**config.mk**
```make
export PLATFORM = ihp-sg13g2
export DESIGN_NAME = mem_lsu
export DESIGN_NICKNAME = d
export VERILOG_FILES = /design/src/rtl/mem_lsu.sv
export SDC_FILE = /design/constraint.sdc
export NUM_CORES = 1
export LEC_CHECK = 0
export BUFFER_PORTS_ARGS = -buffer_cell sg13g2_buf_2
export CORE_ASPECT_RATIO = 0.75
export CORE_MARGIN = 22
export CORE_UTILIZATION = 54
export CTS_CLUSTER_DIAMETER = 50
export CTS_CLUSTER_SIZE = 6
export DETAILED_ROUTE_END_ITERATION = 7
export GPL_ROUTABILITY_DRIVEN = 1
export PLACE_DENSITY = 0.83
export SLEW_MARGIN = 20
export SYNTH_ARGS = -nofsm -noshare
export SYNTH_HDL_FRONTEND = slang
export SYNTH_SLANG_ARGS = --single-unit
```
**constraint.sdc**
```tcl
create_clock -name clk -period 1.12 [get_ports clk]
set_input_delay 0.224 -clock clk [delete_from_list [all_inputs] [get_ports clk]]
set_output_delay 0.224 -clock clk [all_outputs]
set_load 0.01 [all_outputs]
```
**src/rtl/mem_lsu.sv**
```systemverilog
// Load/store unit: turns byte/half/word core accesses into aligned word accesses,
// using read-modify-write for sub-word stores and lane extraction for loads.
module mem_lsu #(
    parameter int ADDR_W = 32
) (
    input  logic              clk,
    input  logic              rst_n,
    input  logic              req_valid,
    output logic              req_ready,
    input  logic              req_write,
    input  logic [1:0]        req_size,
    input  logic              req_signed,
    input  logic [ADDR_W-1:0] req_addr,
    input  logic [31:0]       req_wdata,
    output logic              resp_valid,
    output logic              resp_err,
    output logic [31:0]       resp_rdata,
    output logic [ADDR_W-1:0] mem_addr,
    output logic              mem_write_en,
    output logic [31:0]       mem_wdata,
    input  logic [31:0]       mem_rdata
);
    localparam logic [2:0] S_IDLE   = 3'd0;
    localparam logic [2:0] S_LOAD   = 3'd1;
    localparam logic [2:0] S_RMW_RD = 3'd2;
    localparam logic [2:0] S_STORE  = 3'd3;
    localparam logic [2:0] S_RESP   = 3'd4;
    localparam logic [2:0] S_ERR    = 3'd5;

    logic [2:0]        state_q, state_d;
    logic [ADDR_W-1:0] addr_q;
    logic [1:0]        size_q;
    logic              signed_q;
    logic [31:0]       wdata_q;
    logic [31:0]       base_q, base_d;
    logic [31:0]       rdata_q, rdata_d;

    logic              accept;
    logic              misaligned;
    logic [7:0]        byte_lane;
    logic [15:0]       half_lane;
    logic [31:0]       load_ext;
    logic [31:0]       merged;

    assign accept     = req_valid && (state_q == S_IDLE);
    assign misaligned = (req_size == 2'b11)
                     || (req_size == 2'b01 && req_addr[0])
                     || (req_size == 2'b10 && req_addr[1:0] != 2'b00);

    assign byte_lane = mem_rdata[{addr_q[1:0], 3'b000} +: 8];
    assign half_lane = mem_rdata[{addr_q[1], 4'b0000} +: 16];

    always_comb begin
        case (size_q)
            2'b00:   load_ext = {{24{signed_q & byte_lane[7]}}, byte_lane};
            2'b01:   load_ext = {{16{signed_q & half_lane[15]}}, half_lane};
            default: load_ext = mem_rdata;
        endcase
    end

    // Sub-word stores overwrite only the addressed lane of the word read in RMW_RD.
    always_comb begin
        merged = base_q;
        case (size_q)
            2'b00:   merged[{addr_q[1:0], 3'b000} +: 8] = wdata_q[7:0];
            2'b01:   merged[{addr_q[1], 4'b0000} +: 16] = wdata_q[15:0];
            default: merged = wdata_q;
        endcase
    end

    always_comb begin
        state_d = state_q;
        base_d  = base_q;
        rdata_d = rdata_q;
        case (state_q)
            S_IDLE: begin
                if (accept) begin
                    if (misaligned) begin
                        state_d = S_ERR;
                        rdata_d = 32'd0;
                    end else if (!req_write) begin
                        state_d = S_LOAD;
                    end else if (req_size == 2'b10) begin
                        state_d = S_STORE;
                    end else begin
                        state_d = S_RMW_RD;
                    end
                end
            end
            S_LOAD: begin
                rdata_d = load_ext;
                state_d = S_RESP;
            end
            S_RMW_RD: begin
                base_d  = mem_rdata;
                state_d = S_STORE;
            end
            S_STORE: begin
                rdata_d = 32'd0;
                state_d = S_RESP;
            end
            S_RESP:  state_d = S_IDLE;
            S_ERR:   state_d = S_IDLE;
            default: state_d = S_IDLE;
        endcase
    end

    always_ff @(posedge clk or negedge rst_n) begin
        if (!rst_n) begin
            state_q  <= S_IDLE;
            addr_q   <= '0;
            size_q   <= 2'b00;
            signed_q <= 1'b0;
            wdata_q  <= 32'd0;
            base_q   <= 32'd0;
            rdata_q  <= 32'd0;
        end else begin
            state_q <= state_d;
            base_q  <= base_d;
            rdata_q <= rdata_d;
            if (accept) begin
                addr_q   <= req_addr;
                size_q   <= req_size;
                signed_q <= req_signed;
                wdata_q  <= req_wdata;
            end
        end
    end

    logic mem_active;
    assign mem_active = (state_q == S_LOAD) || (state_q == S_RMW_RD) || (state_q == S_STORE);

    assign req_ready    = (state_q == S_IDLE);
    assign resp_valid   = (state_q == S_RESP) || (state_q == S_ERR);
    assign resp_err     = (state_q == S_ERR);
    assign resp_rdata   = rdata_q;
    assign mem_addr     = mem_active ? {addr_q[ADDR_W-1:2], 2'b00} : '0;
    assign mem_write_en = (state_q == S_STORE);
    assign mem_wdata    = (state_q == S_STORE) ? merged : 32'd0;
endmodule
```
==> results of run 1 <==
power breakdown:
part	internal [W]	total [W]	switching, W
Clock	0.00424	0.00603	0.00179
Sequential	0.00957	0.0107	0.00114
Combinational	0.00482	0.00880	0.00397
Total	0.0186	0.0255	0.00690
layer usage:
| layer | track usage | up-vias | wire [um] |
|---|---|---|---|
| Metal1 | - | 3066 | - |
| Metal2 | 0.294 | 3040 | 17900 |
| Metal3 | 0.179 | 333 | 15300 |
| Metal4 | 0.00677 | 6 | 2030 |
| Metal5 | 0 | - | 31 |
placed cells by master, fill, tap and decap left out, types with 23 or more instances in the layout:
cell        n
nand3_1    66
nand2_2    23
a21oi_2    27
buf_1      68
buf_8      67
nand2_1    39
buf_2     231
dfrbpq_1  127
and2_1     39
mux2_1    105
a221oi_1   24
o21ai_1    34
cell type report:
type	count	share of cell area
Clock buffer	49	0.0863
Clock inverter	6	0.00187
Inverter	10	0.00448
Multi-Input combinational cell	431	0.303
Sequential cell	134	0.377
Tie cell	2	0.000833
Timing Repair Buffer	358	0.226
state kept, by name (all words and copies together), names as in the netlist:
signal      count
addr_q         32
state_q         3
size_q          2
signed_q        1
base_q         32
wdata_q        32
resp_rdata     32
critical path: cells and delay by family (launching register included):
kind / cells / cell delay [ps]
buffers and inverters: 2 / 200
AND/OR/NAND/NOR: 2 / 210
AO/OA/AOI/OAI: 2 / 330
flip-flops: 1 / 220
cells by family after synthesis:
family / share of synthesized area
DFF: 0.523
AOI/OAI and AO/OA: 0.0872
and+or+nand+nor: 0.158
buffers and inverters: 0.0767
muxes: 0.155
other: 0.000578
worst max path at each step:
stage / startpoint / to / slack (ps) / cells past startpoint
2_1_floorplan: addr_q[1] / mem_wdata[24] / 30 / 7
3_3_place_gp: addr_q[0] / mem_wdata[15] / -60 / 5
3_5_place_dp: addr_q[0] / mem_wdata[22] / -110 / 7
4_1_cts: addr_q[0] / mem_wdata[22] / -400 / 7
5_1_grt: addr_q[1] / mem_wdata[27] / -480 / 6
6_report: addr_q[1] / mem_wdata[27] / -420 / 6
per-stage QoR:
step	power [W]	setup slack, ps	hold slack [ps]
6_report	0.0255	-424	51.7
3_5_place_dp	0.0175	-107	285
5_1_grt	0.0265	-477	29.3
3_3_place_gp	0.0171	-59.4	280
2_1_floorplan	0.0152	34.8	293
4_1_cts	0.0245	-402	33.8
timing repair:
| item | in CTS | in global routing |
|---|---|---|
| setup endpoints to repair | 98 | 159 |
| setup buffers | 47 | 13 |
| gates resized for setup | 95 | 77 |
| pin swaps | 50 | 36 |
==> flow_summary_export.csv, run 1 <==
group,metric,value,unit
outcome,status,"finished, violations left",
outcome,violations,"max-fanout violations, negative setup slack",
clock_network,numCtsBuffers,49,
critical_path,reg2reg_depth,10,
synth,ys_ff_latch,134,
global_routing,grt_pass1_vias,6546,
clock_network,cts_root_buf,"buf_8",
sta,slew_viol_final,0,
sta,post-route-period-util,1.38,
final_layout,seq_area,6580,um2
final_layout,fin_util,0.772,
global_routing,grt.overflow.total,0,
final_layout,design_area,17400,um2
sta,fmax,0.648,GHz
synth,ys_seq_area_frac,0.523,
global_routing,antenna_found_initial,0,
sta,fin_crit,1540,ps
critical_path,crit_arrival,1320,ps
drt,drt_iter0_markers,544,
flow_run,maxCapViolations,0,
drt,wl_per_cell,35.5,um
synth,yosysMostFrequentCell,"dfrbpq_1",
critical_path,cp-end-kind,"output pin",
synth,yosys.area.top_type,"dfrbpq_1",
synth,avgSynthCellArea,19.7,um2
global_routing,grt_start_max_net_pins,17,
final_layout,diodes,0,
die,die_w,220,um
critical_path,reg2reg_from,"addr_q[1]",
synth,synth_flop_cell,"dfrbpq_1",
global_routing,grt_pass1_wl,50800,um
clock_network,clk_latency,360,ps
critical_path,crit_type,"reg -> out",
min_path,hold_path_end,"wdata_q[13]",
pwr,p_per_area,1460,nW/um2
clock_network,cts_buffer_depth,3,
critical_path,worstPathCellList,"nor2b_2 > and2_2 > buf_8 > a221oi_1 > a21oi_2 > buf_2",
drt,dr_total_vias,6445,
critical_path,worstReg2RegEnd,"resp_rdata[25]",
final_layout,final-instance-count-excl-fill,990,
die,die_height,176,um
clock_network,tritoncts,"built",
critical_path,worstPathRequired,900,ps
synth,syn_inst,636,
final_layout,num-nets-final,1089,
sta,final_hold_viol_count,0,
sta,skew,7.35,ps
clock_network,clkSinkCount,134,
critical_path,critPathMaxStageDelay,220,ps
drt,drc,0,
drt,firstDrtPassIters,5,
clock_network,htree_levels,5,
critical_path,crit_path_start_kind,"flop",
critical_path,r2r_slack,-70,ps
sta,drv_fanout,1,
sta,tightest_slew,220,ps
sta,setup_viol,79,
placed_design,dp_cells,901,
critical_path,slowest_stage,"dfrbpq_2",
placed_design,port_buffers,200,
min_path,whs_path_depth,2,
synth,synthTopCellsByArea,"dfrbpq_1 52%, mux2_1 15%, nand3_1 4.8%",
die,ios,203,
placed_design,place_area,14700,um2
final_layout,post_route_cells_drive_above_1_share,0.423,
critical_path,crit_fanout,8,
clock_network,clkTransAtPathRegs,30,ps
drt,ant_nets,0,
die,nWellTaps,0,
pwr,max-vdd-ir-drop,0.0176,V
final_layout,multi_input_area,5290,um2
die,coreArea,22600,um2
drt,vias_per_cell,6.51,
die,die-area,38700,um2
placed_design,dpl.hpwl,25900,um
global_routing,grt_use_total,0.117,
synth,synth_common_cells,"134 x dfrbpq_1, 105 x mux2_1, 66 x nand3_1",
die,start_util,0.556,
min_path,hold_start,"req_wdata[13]",
clock_network,ctsHoldBuffers,0,
final_layout,syn2layout_area_growth,38.8,%
synth,yosysWarnings,1,
placed_design,globalplace.congestion,0.578,
drt,routed_wl,35200,um
synth,syn_area,12600,um2
sta,rsz0062_at_grt,"true",
pwr,power.leakage,515,nW
die,rows,34,
min_path,hold_class,"in -> reg",
sta,slew_headroom,0.912,
synth,synth.top_cell.area_share,0.523,
final_layout,n_fill_cell,811,
synth,synth_cell_types,32,
sta,setup_tns,-18050,ps
sta,fin_ws,-424,ps
(Power assumes the default switching activity.)
==> run 2: changes to the inputs <==
==> constraint.sdc (replaced) <==
create_clock -name clk -period 1.12 [get_ports clk]
set_input_delay 0.224 -clock clk [delete_from_list [all_inputs] [get_ports clk]]
set_output_delay 0.224 -clock clk [all_outputs]
set_load 0.05 [all_outputs]
==> flow_summary_export.csv, run 2 (same netlist as run 1, synthesis figures left out) <==
group,metric,value,unit
die,rows,34,
sta,fin_ws,-419,ps
clock_network,tritoncts,"built",
sta,fin_crit,1540,ps
drt,firstDrtPassIters,5,
min_path,hold_class,"in -> reg",
pwr,swShare,0.301,
critical_path,reg2reg_depth,7,
sta,tightest_slew,232,ps
drt,vias_per_cell,6.63,
die,coreArea,22600,um2
sta,setup_viol,100,
critical_path,cp-end-kind,"output pin",
critical_path,slowest_stage,"dfrbpq_2",
drt,routed-wl-metal3,15900,um
min_path,hold_start,"req_addr[9]",
placed_design,globalplace.congestion,0.595,
drt,drc,0,
critical_path,worstPathRequired,900,ps
placed_design,dpl_worst_slack,-116,ps
critical_path,cpLargestDelayFamily,"compound AO/OA/AOI/OAI gates",
min_path,hold_path_end,"addr_q[9]",
pwr,total_power,0.0286,W
critical_path,worstPathCellList,"nor2b_2 > buf_8 > o21ai_1 > a21o_1 > a21oi_2 > buf_8",
die,start_util,0.556,
pwr,pwr-share-clk,0.212,
die,die-area,38700,um2
clock_network,cts_buffer_depth,3,
placed_design,place_area,15100,um2
global_routing,grt_pass1_wl,52800,um
outcome,violations,"max-fanout violations, negative setup slack",
critical_path,crit_fanout,7,
clock_network,cts_root_buf,"buf_8",
drt,wl_per_cell,38.4,um
final_layout,design_area,18800,um2
critical_path,worst-path-buf-inv,2,
sta,final_hold_viol_count,0,
sta,skew,7.38,ps
global_routing,grt_start_max_net_pins,17,
clock_network,clk_latency,360,ps
final_layout,post_route_cells_drive_above_1_share,0.432,
die,die_w,220,um
clock_network,clkTransAtPathRegs,30,ps
clock_network,clkSinkCount,134,
drt,drt_iter0_markers,620,
drt,dr_total_vias,6546,
critical_path,critPathMaxStageDelay,220,ps
global_routing,antenna_found_initial,0,
global_routing,grt_pass1_vias,6675,
drt,highest_layer,"Metal5",
sta,slew_headroom,0.907,
final_layout,syn2layout_area_growth,49.6,%
pwr,seq_power_share,0.375,
pwr,power.leakage,485,nW
critical_path,crit_type,"reg -> out",
placed_design,dpl.hpwl,26400,um
flow_run,maxCapViolations,0,
critical_path,timing.critical_path.mode_cell,"buf_8",
min_path,whs_path_depth,2,
drt,routed_wl,37900,um
pwr,combPwrFrac,0.412,
die,nWellTaps,0,
placed_design,port_buffers,200,
drt,wl_metal4,2310,um
sta,hold_slack,53.2,ps
final_layout,final_common_cell,"buf_2",
pwr,switchingPower,0.00863,W
pwr,max-vdd-ir-drop,0.0178,V
critical_path,crit_path_start_kind,"flop",
critical_path,worstReg2RegEnd,"addr_q[30]",
sta,fmax,0.650,GHz
die,ios,203,
critical_path,crit_arrival,1310,ps
final_layout,num-nets-final,1087,
sta,rsz0062_at_grt,"true",
final_layout,layout_common_cells,"159 x buf_2, 135 x buf_8, 127 x dfrbpq_1",
final_layout,n_fill_cell,689,
critical_path,reg2reg_from,"state_q[2]",
critical_path,r2r_slack,-30,ps
drt,wl_metal2,19700,um
sta,drv_fanout,1,
clock_network,htree_levels,5,
global_routing,grt.overflow.total,0,
clock_network,numCtsBuffers,49,
sta,post-route-period-util,1.37,
global_routing,grt_use_total,0.122,
pwr,intPower,0.0200,W
pwr,p_per_area,1520,nW/um2
die,die_height,176,um
outcome,status,"finished, violations left",
sta,slew_viol_final,0,
final_layout,diodes,0,
drt,ant_nets,0,
-- run 2: final cells by class --
class,instances,area [um2],share of cell area
timing repair buffer,356,5330,0.283
sequential,134,6580,0.350
inverter,10,74.4,0.00396
clock inverter,6,32.7,0.00174
clock buffer,49,1500,0.0801
tie,2,14.5,0.000773
multi-input combinational,431,5260,0.280
-- run 2: repair_timing --
| action | CTS | global route |
|---|---|---|
| setup buffers | 22 | 19 |
| endpoints found under the setup margin | 96 | 156 |
| hold buffers | 0 | 0 |
| pin swaps | 51 | 27 |
| gates resized for setup | 172 | 93 |
-- run 2: per-stage QoR --
step | TNS, ps | util | cells
after floorplan | -5040 | - | 637
after global placement | -1070 | 0.670 | 900
after detailed placement | -4180 | 0.670 | 900
after CTS | -18620 | 0.796 | 975
after global routing | -26410 | 0.832 | 988
final | -20120 | 0.832 | 988
-- run 2: routing by layer --
| metal | vias up | GRT usage |
|---|---|---|
| Metal5 | - | 0 |
| Metal3 | 322 | 0.185 |
| Metal1 | 3059 | - |
| Metal4 | 2 | 0.00872 |
| Metal2 | 3163 | 0.308 |
-- run 2: power by group through the flow --
stage | clock network, W | logic, W | registers [W]
2_1_floorplan | 0 | 0.00610 | 0.0107
3_5_place_dp | 0 | 0.00871 | 0.0106
5_1_grt | 0.00628 | 0.0124 | 0.0109
6_report | 0.00608 | 0.0118 | 0.0108
3_3_place_gp | 0 | 0.00844 | 0.0106
4_1_cts | 0.00603 | 0.0102 | 0.0107
-- run 2: worst max-delay path by stage --
stage / startpoint / end / slack, ps / cells after the start
floorplan: state_q[1] / addr_q[1] / -90 / 7
global placement: addr_q[0] / mem_wdata[23] / -40 / 6
detailed placement: addr_q[0] / mem_wdata[21] / -120 / 6
CTS: size_q[0] / mem_wdata[26] / -380 / 6
global route: addr_q[0] / mem_wdata[5] / -480 / 7
finish: addr_q[0] / mem_wdata[23] / -420 / 6
==> run 3: changes to the inputs <==
--- a/config.mk
+++ b/config.mk
@@ -6,7 +6,6 @@
 export NUM_CORES = 1
 export LEC_CHECK = 0
 export BUFFER_PORTS_ARGS = -buffer_cell sg13g2_buf_2
-export CORE_ASPECT_RATIO = 0.75
 export CORE_MARGIN = 22
 export CORE_UTILIZATION = 54
 export CTS_CLUSTER_DIAMETER = 50
==> flow_summary_export.csv, run 3 (same netlist as run 1, synthesis figures left out) <==
group,metric,value,unit
final_layout,syn2layout_area_growth,50.9,%
critical_path,worst-path-buf-inv,3,
placed_design,globalplace.congestion,0.633,
drt,drc,0,
die,nWellTaps,0,
sta,final_hold_viol_count,0,
drt,drt_iter0_markers,771,
placed_design,dpl_worst_slack,-152,ps
placed_design,place_area,14900,um2
drt,firstDrtPassIters,5,
clock_network,ctsHoldBuffers,0,
sta,drv_fanout,1,
sta,rsz0062_at_grt,"true",
sta,slew_viol_final,0,
final_layout,layout_common_cells,"161 x buf_2, 142 x buf_8, 127 x dfrbpq_1",
sta,skew,10.5,ps
global_routing,metal4_usage,0.00760,
die,die-area,38600,um2
global_routing,grt_start_max_net_pins,17,
pwr,max-vdd-ir-drop,0.0248,V
die,start_util,0.546,
critical_path,reg2reg_from,"addr_q[1]",
global_routing,grt_pass1_vias,6802,
final_layout,diodes,0,
critical_path,crit_arrival,1440,ps
final_layout,final_common_cell,"buf_2",
global_routing,grt_pass1_wl,57500,um
sta,fin_crit,1670,ps
sta,setup_viol,183,
die,die_height,196,um
clock_network,clk_latency,380,ps
die,rows,40,
die,coreArea,23000,um2
clock_network,htree_levels,5,
global_routing,grt-busiest-layer,"Metal2",
critical_path,worstPathCellList,"buf_1 > nor2b_2 > o21ai_1 > buf_4 > nand2_2 > a21oi_2 > buf_8",
flow_run,maxCapViolations,0,
drt,routed_wl,45500,um
global_routing,grt_use_metal3,0.205,
clock_network,clkTransAtPathRegs,30,ps
clock_network,numCtsBuffers,49,
final_layout,num-nets-final,1102,
min_path,hold_path_end,"addr_q[9]",
critical_path,worstReg2RegEnd,"resp_rdata[13]",
clock_network,cts_root_buf,"buf_8",
sta,post-route-period-util,1.49,
critical_path,cp-end-kind,"output pin",
die,ios,203,
die,die_w,196,um
critical_path,crit_type,"reg -> out",
min_path,hold_start,"req_addr[9]",
critical_path,reg2reg_depth,12,
pwr,power.leakage,518,nW
pwr,total_power,0.0297,W
sta,slew_headroom,0.893,
min_path,hold_class,"in -> reg",
critical_path,slowest_stage,"dfrbpq_2",
clock_network,clkSinkCount,134,
placed_design,dpl.hpwl,26400,um
drt,dr_total_vias,7436,
pwr,p_per_area,1570,nW/um2
global_routing,grt.overflow.total,0,
critical_path,crit_path_start_kind,"flop",
final_layout,design_area,19000,um2
critical_path,cpLargestDelayFamily,"buffers and inverters",
outcome,status,"finished, violations left",
sta,fin_ws,-547,ps
critical_path,r2r_slack,-370,ps
outcome,violations,"max-fanout violations, negative setup slack",
final_layout,post_route_cells_drive_above_1_share,0.453,
clock_network,tritoncts,"built",
min_path,whs_path_depth,2,
global_routing,grt_use_total,0.135,
drt,ant_nets,0,
critical_path,worstPathRequired,900,ps
critical_path,critPathMaxStageDelay,210,ps
sta,tightest_slew,269,ps
critical_path,crit_fanout,8,
global_routing,antenna_found_initial,0,
drt,vias_per_cell,7.41,
clock_network,cts_buffer_depth,3,
drt,wl_per_cell,45.3,um
sta,fmax,0.600,GHz
global_routing,gr-usage-metal2,0.346,
placed_design,port_buffers,200,
[run 3: cell types whose count changed in the layout (fill, tap and decap cells not counted), sizes merged]
cell,previous run,this run
buf,405,420
[run 3: layout make-up]
class | count | area (um2)
clock buffer | 49 | 1500
fill | 648 | 4050
multi-input combinational | 431 | 5350
sequential | 134 | 6580
clock inverter | 6 | 32.7
inverter | 10 | 74.4
timing repair buffer | 371 | 5400
tie | 2 | 14.5
[run 3: stage by stage]
step / instances / hold WS [ps] / util / setup TNS [ps]
final: 1003 / 49.0 / 0.824 / -29760
after CTS: 974 / 21.7 / 0.776 / -20570
after floorplan: 637 / 297 / - / -5040
after global placement: 904 / 280 / 0.649 / -1650
after detailed placement: 904 / 284 / 0.649 / -4280
after global routing: 1003 / 18.2 / 0.824 / -39200
[run 3: what timing repair did]
item / in CTS / in global routing
setup buffers: 16 / 61
pin swaps: 62 / 53
setup endpoints to repair: 96 / 159
gates resized for setup: 198 / 119
[run 3: worst max-delay path by stage]
stage / slack [ps] / to / from / depth (start not counted)
2_1_floorplan: -90 / addr_q[1] / state_q[1] / 7
3_3_place_gp: -110 / mem_wdata[11] / addr_q[1] / 6
3_5_place_dp: -150 / mem_wdata[9] / addr_q[1] / 6
4_1_cts: -430 / mem_wdata[6] / size_q[0] / 6
5_1_grt: -580 / mem_wdata[3] / addr_q[0] / 7
6_report: -550 / mem_wdata[3] / addr_q[0] / 7
[run 3: power by group]
| group | switching [W] | internal, W |
|---|---|---|
| clock network | 0.00197 | 0.00425 |
| logic | 0.00615 | 0.00628 |
| registers | 0.00144 | 0.00957 |
| total | 0.00957 | 0.0201 |
[run 3: per-layer routing]
metal / routed length [um] / part of all wire
Metal3: 18900 / 0.42
Metal4: 4770 / 0.10
Metal2: 21700 / 0.48
Metal5: 74 / 0.0016
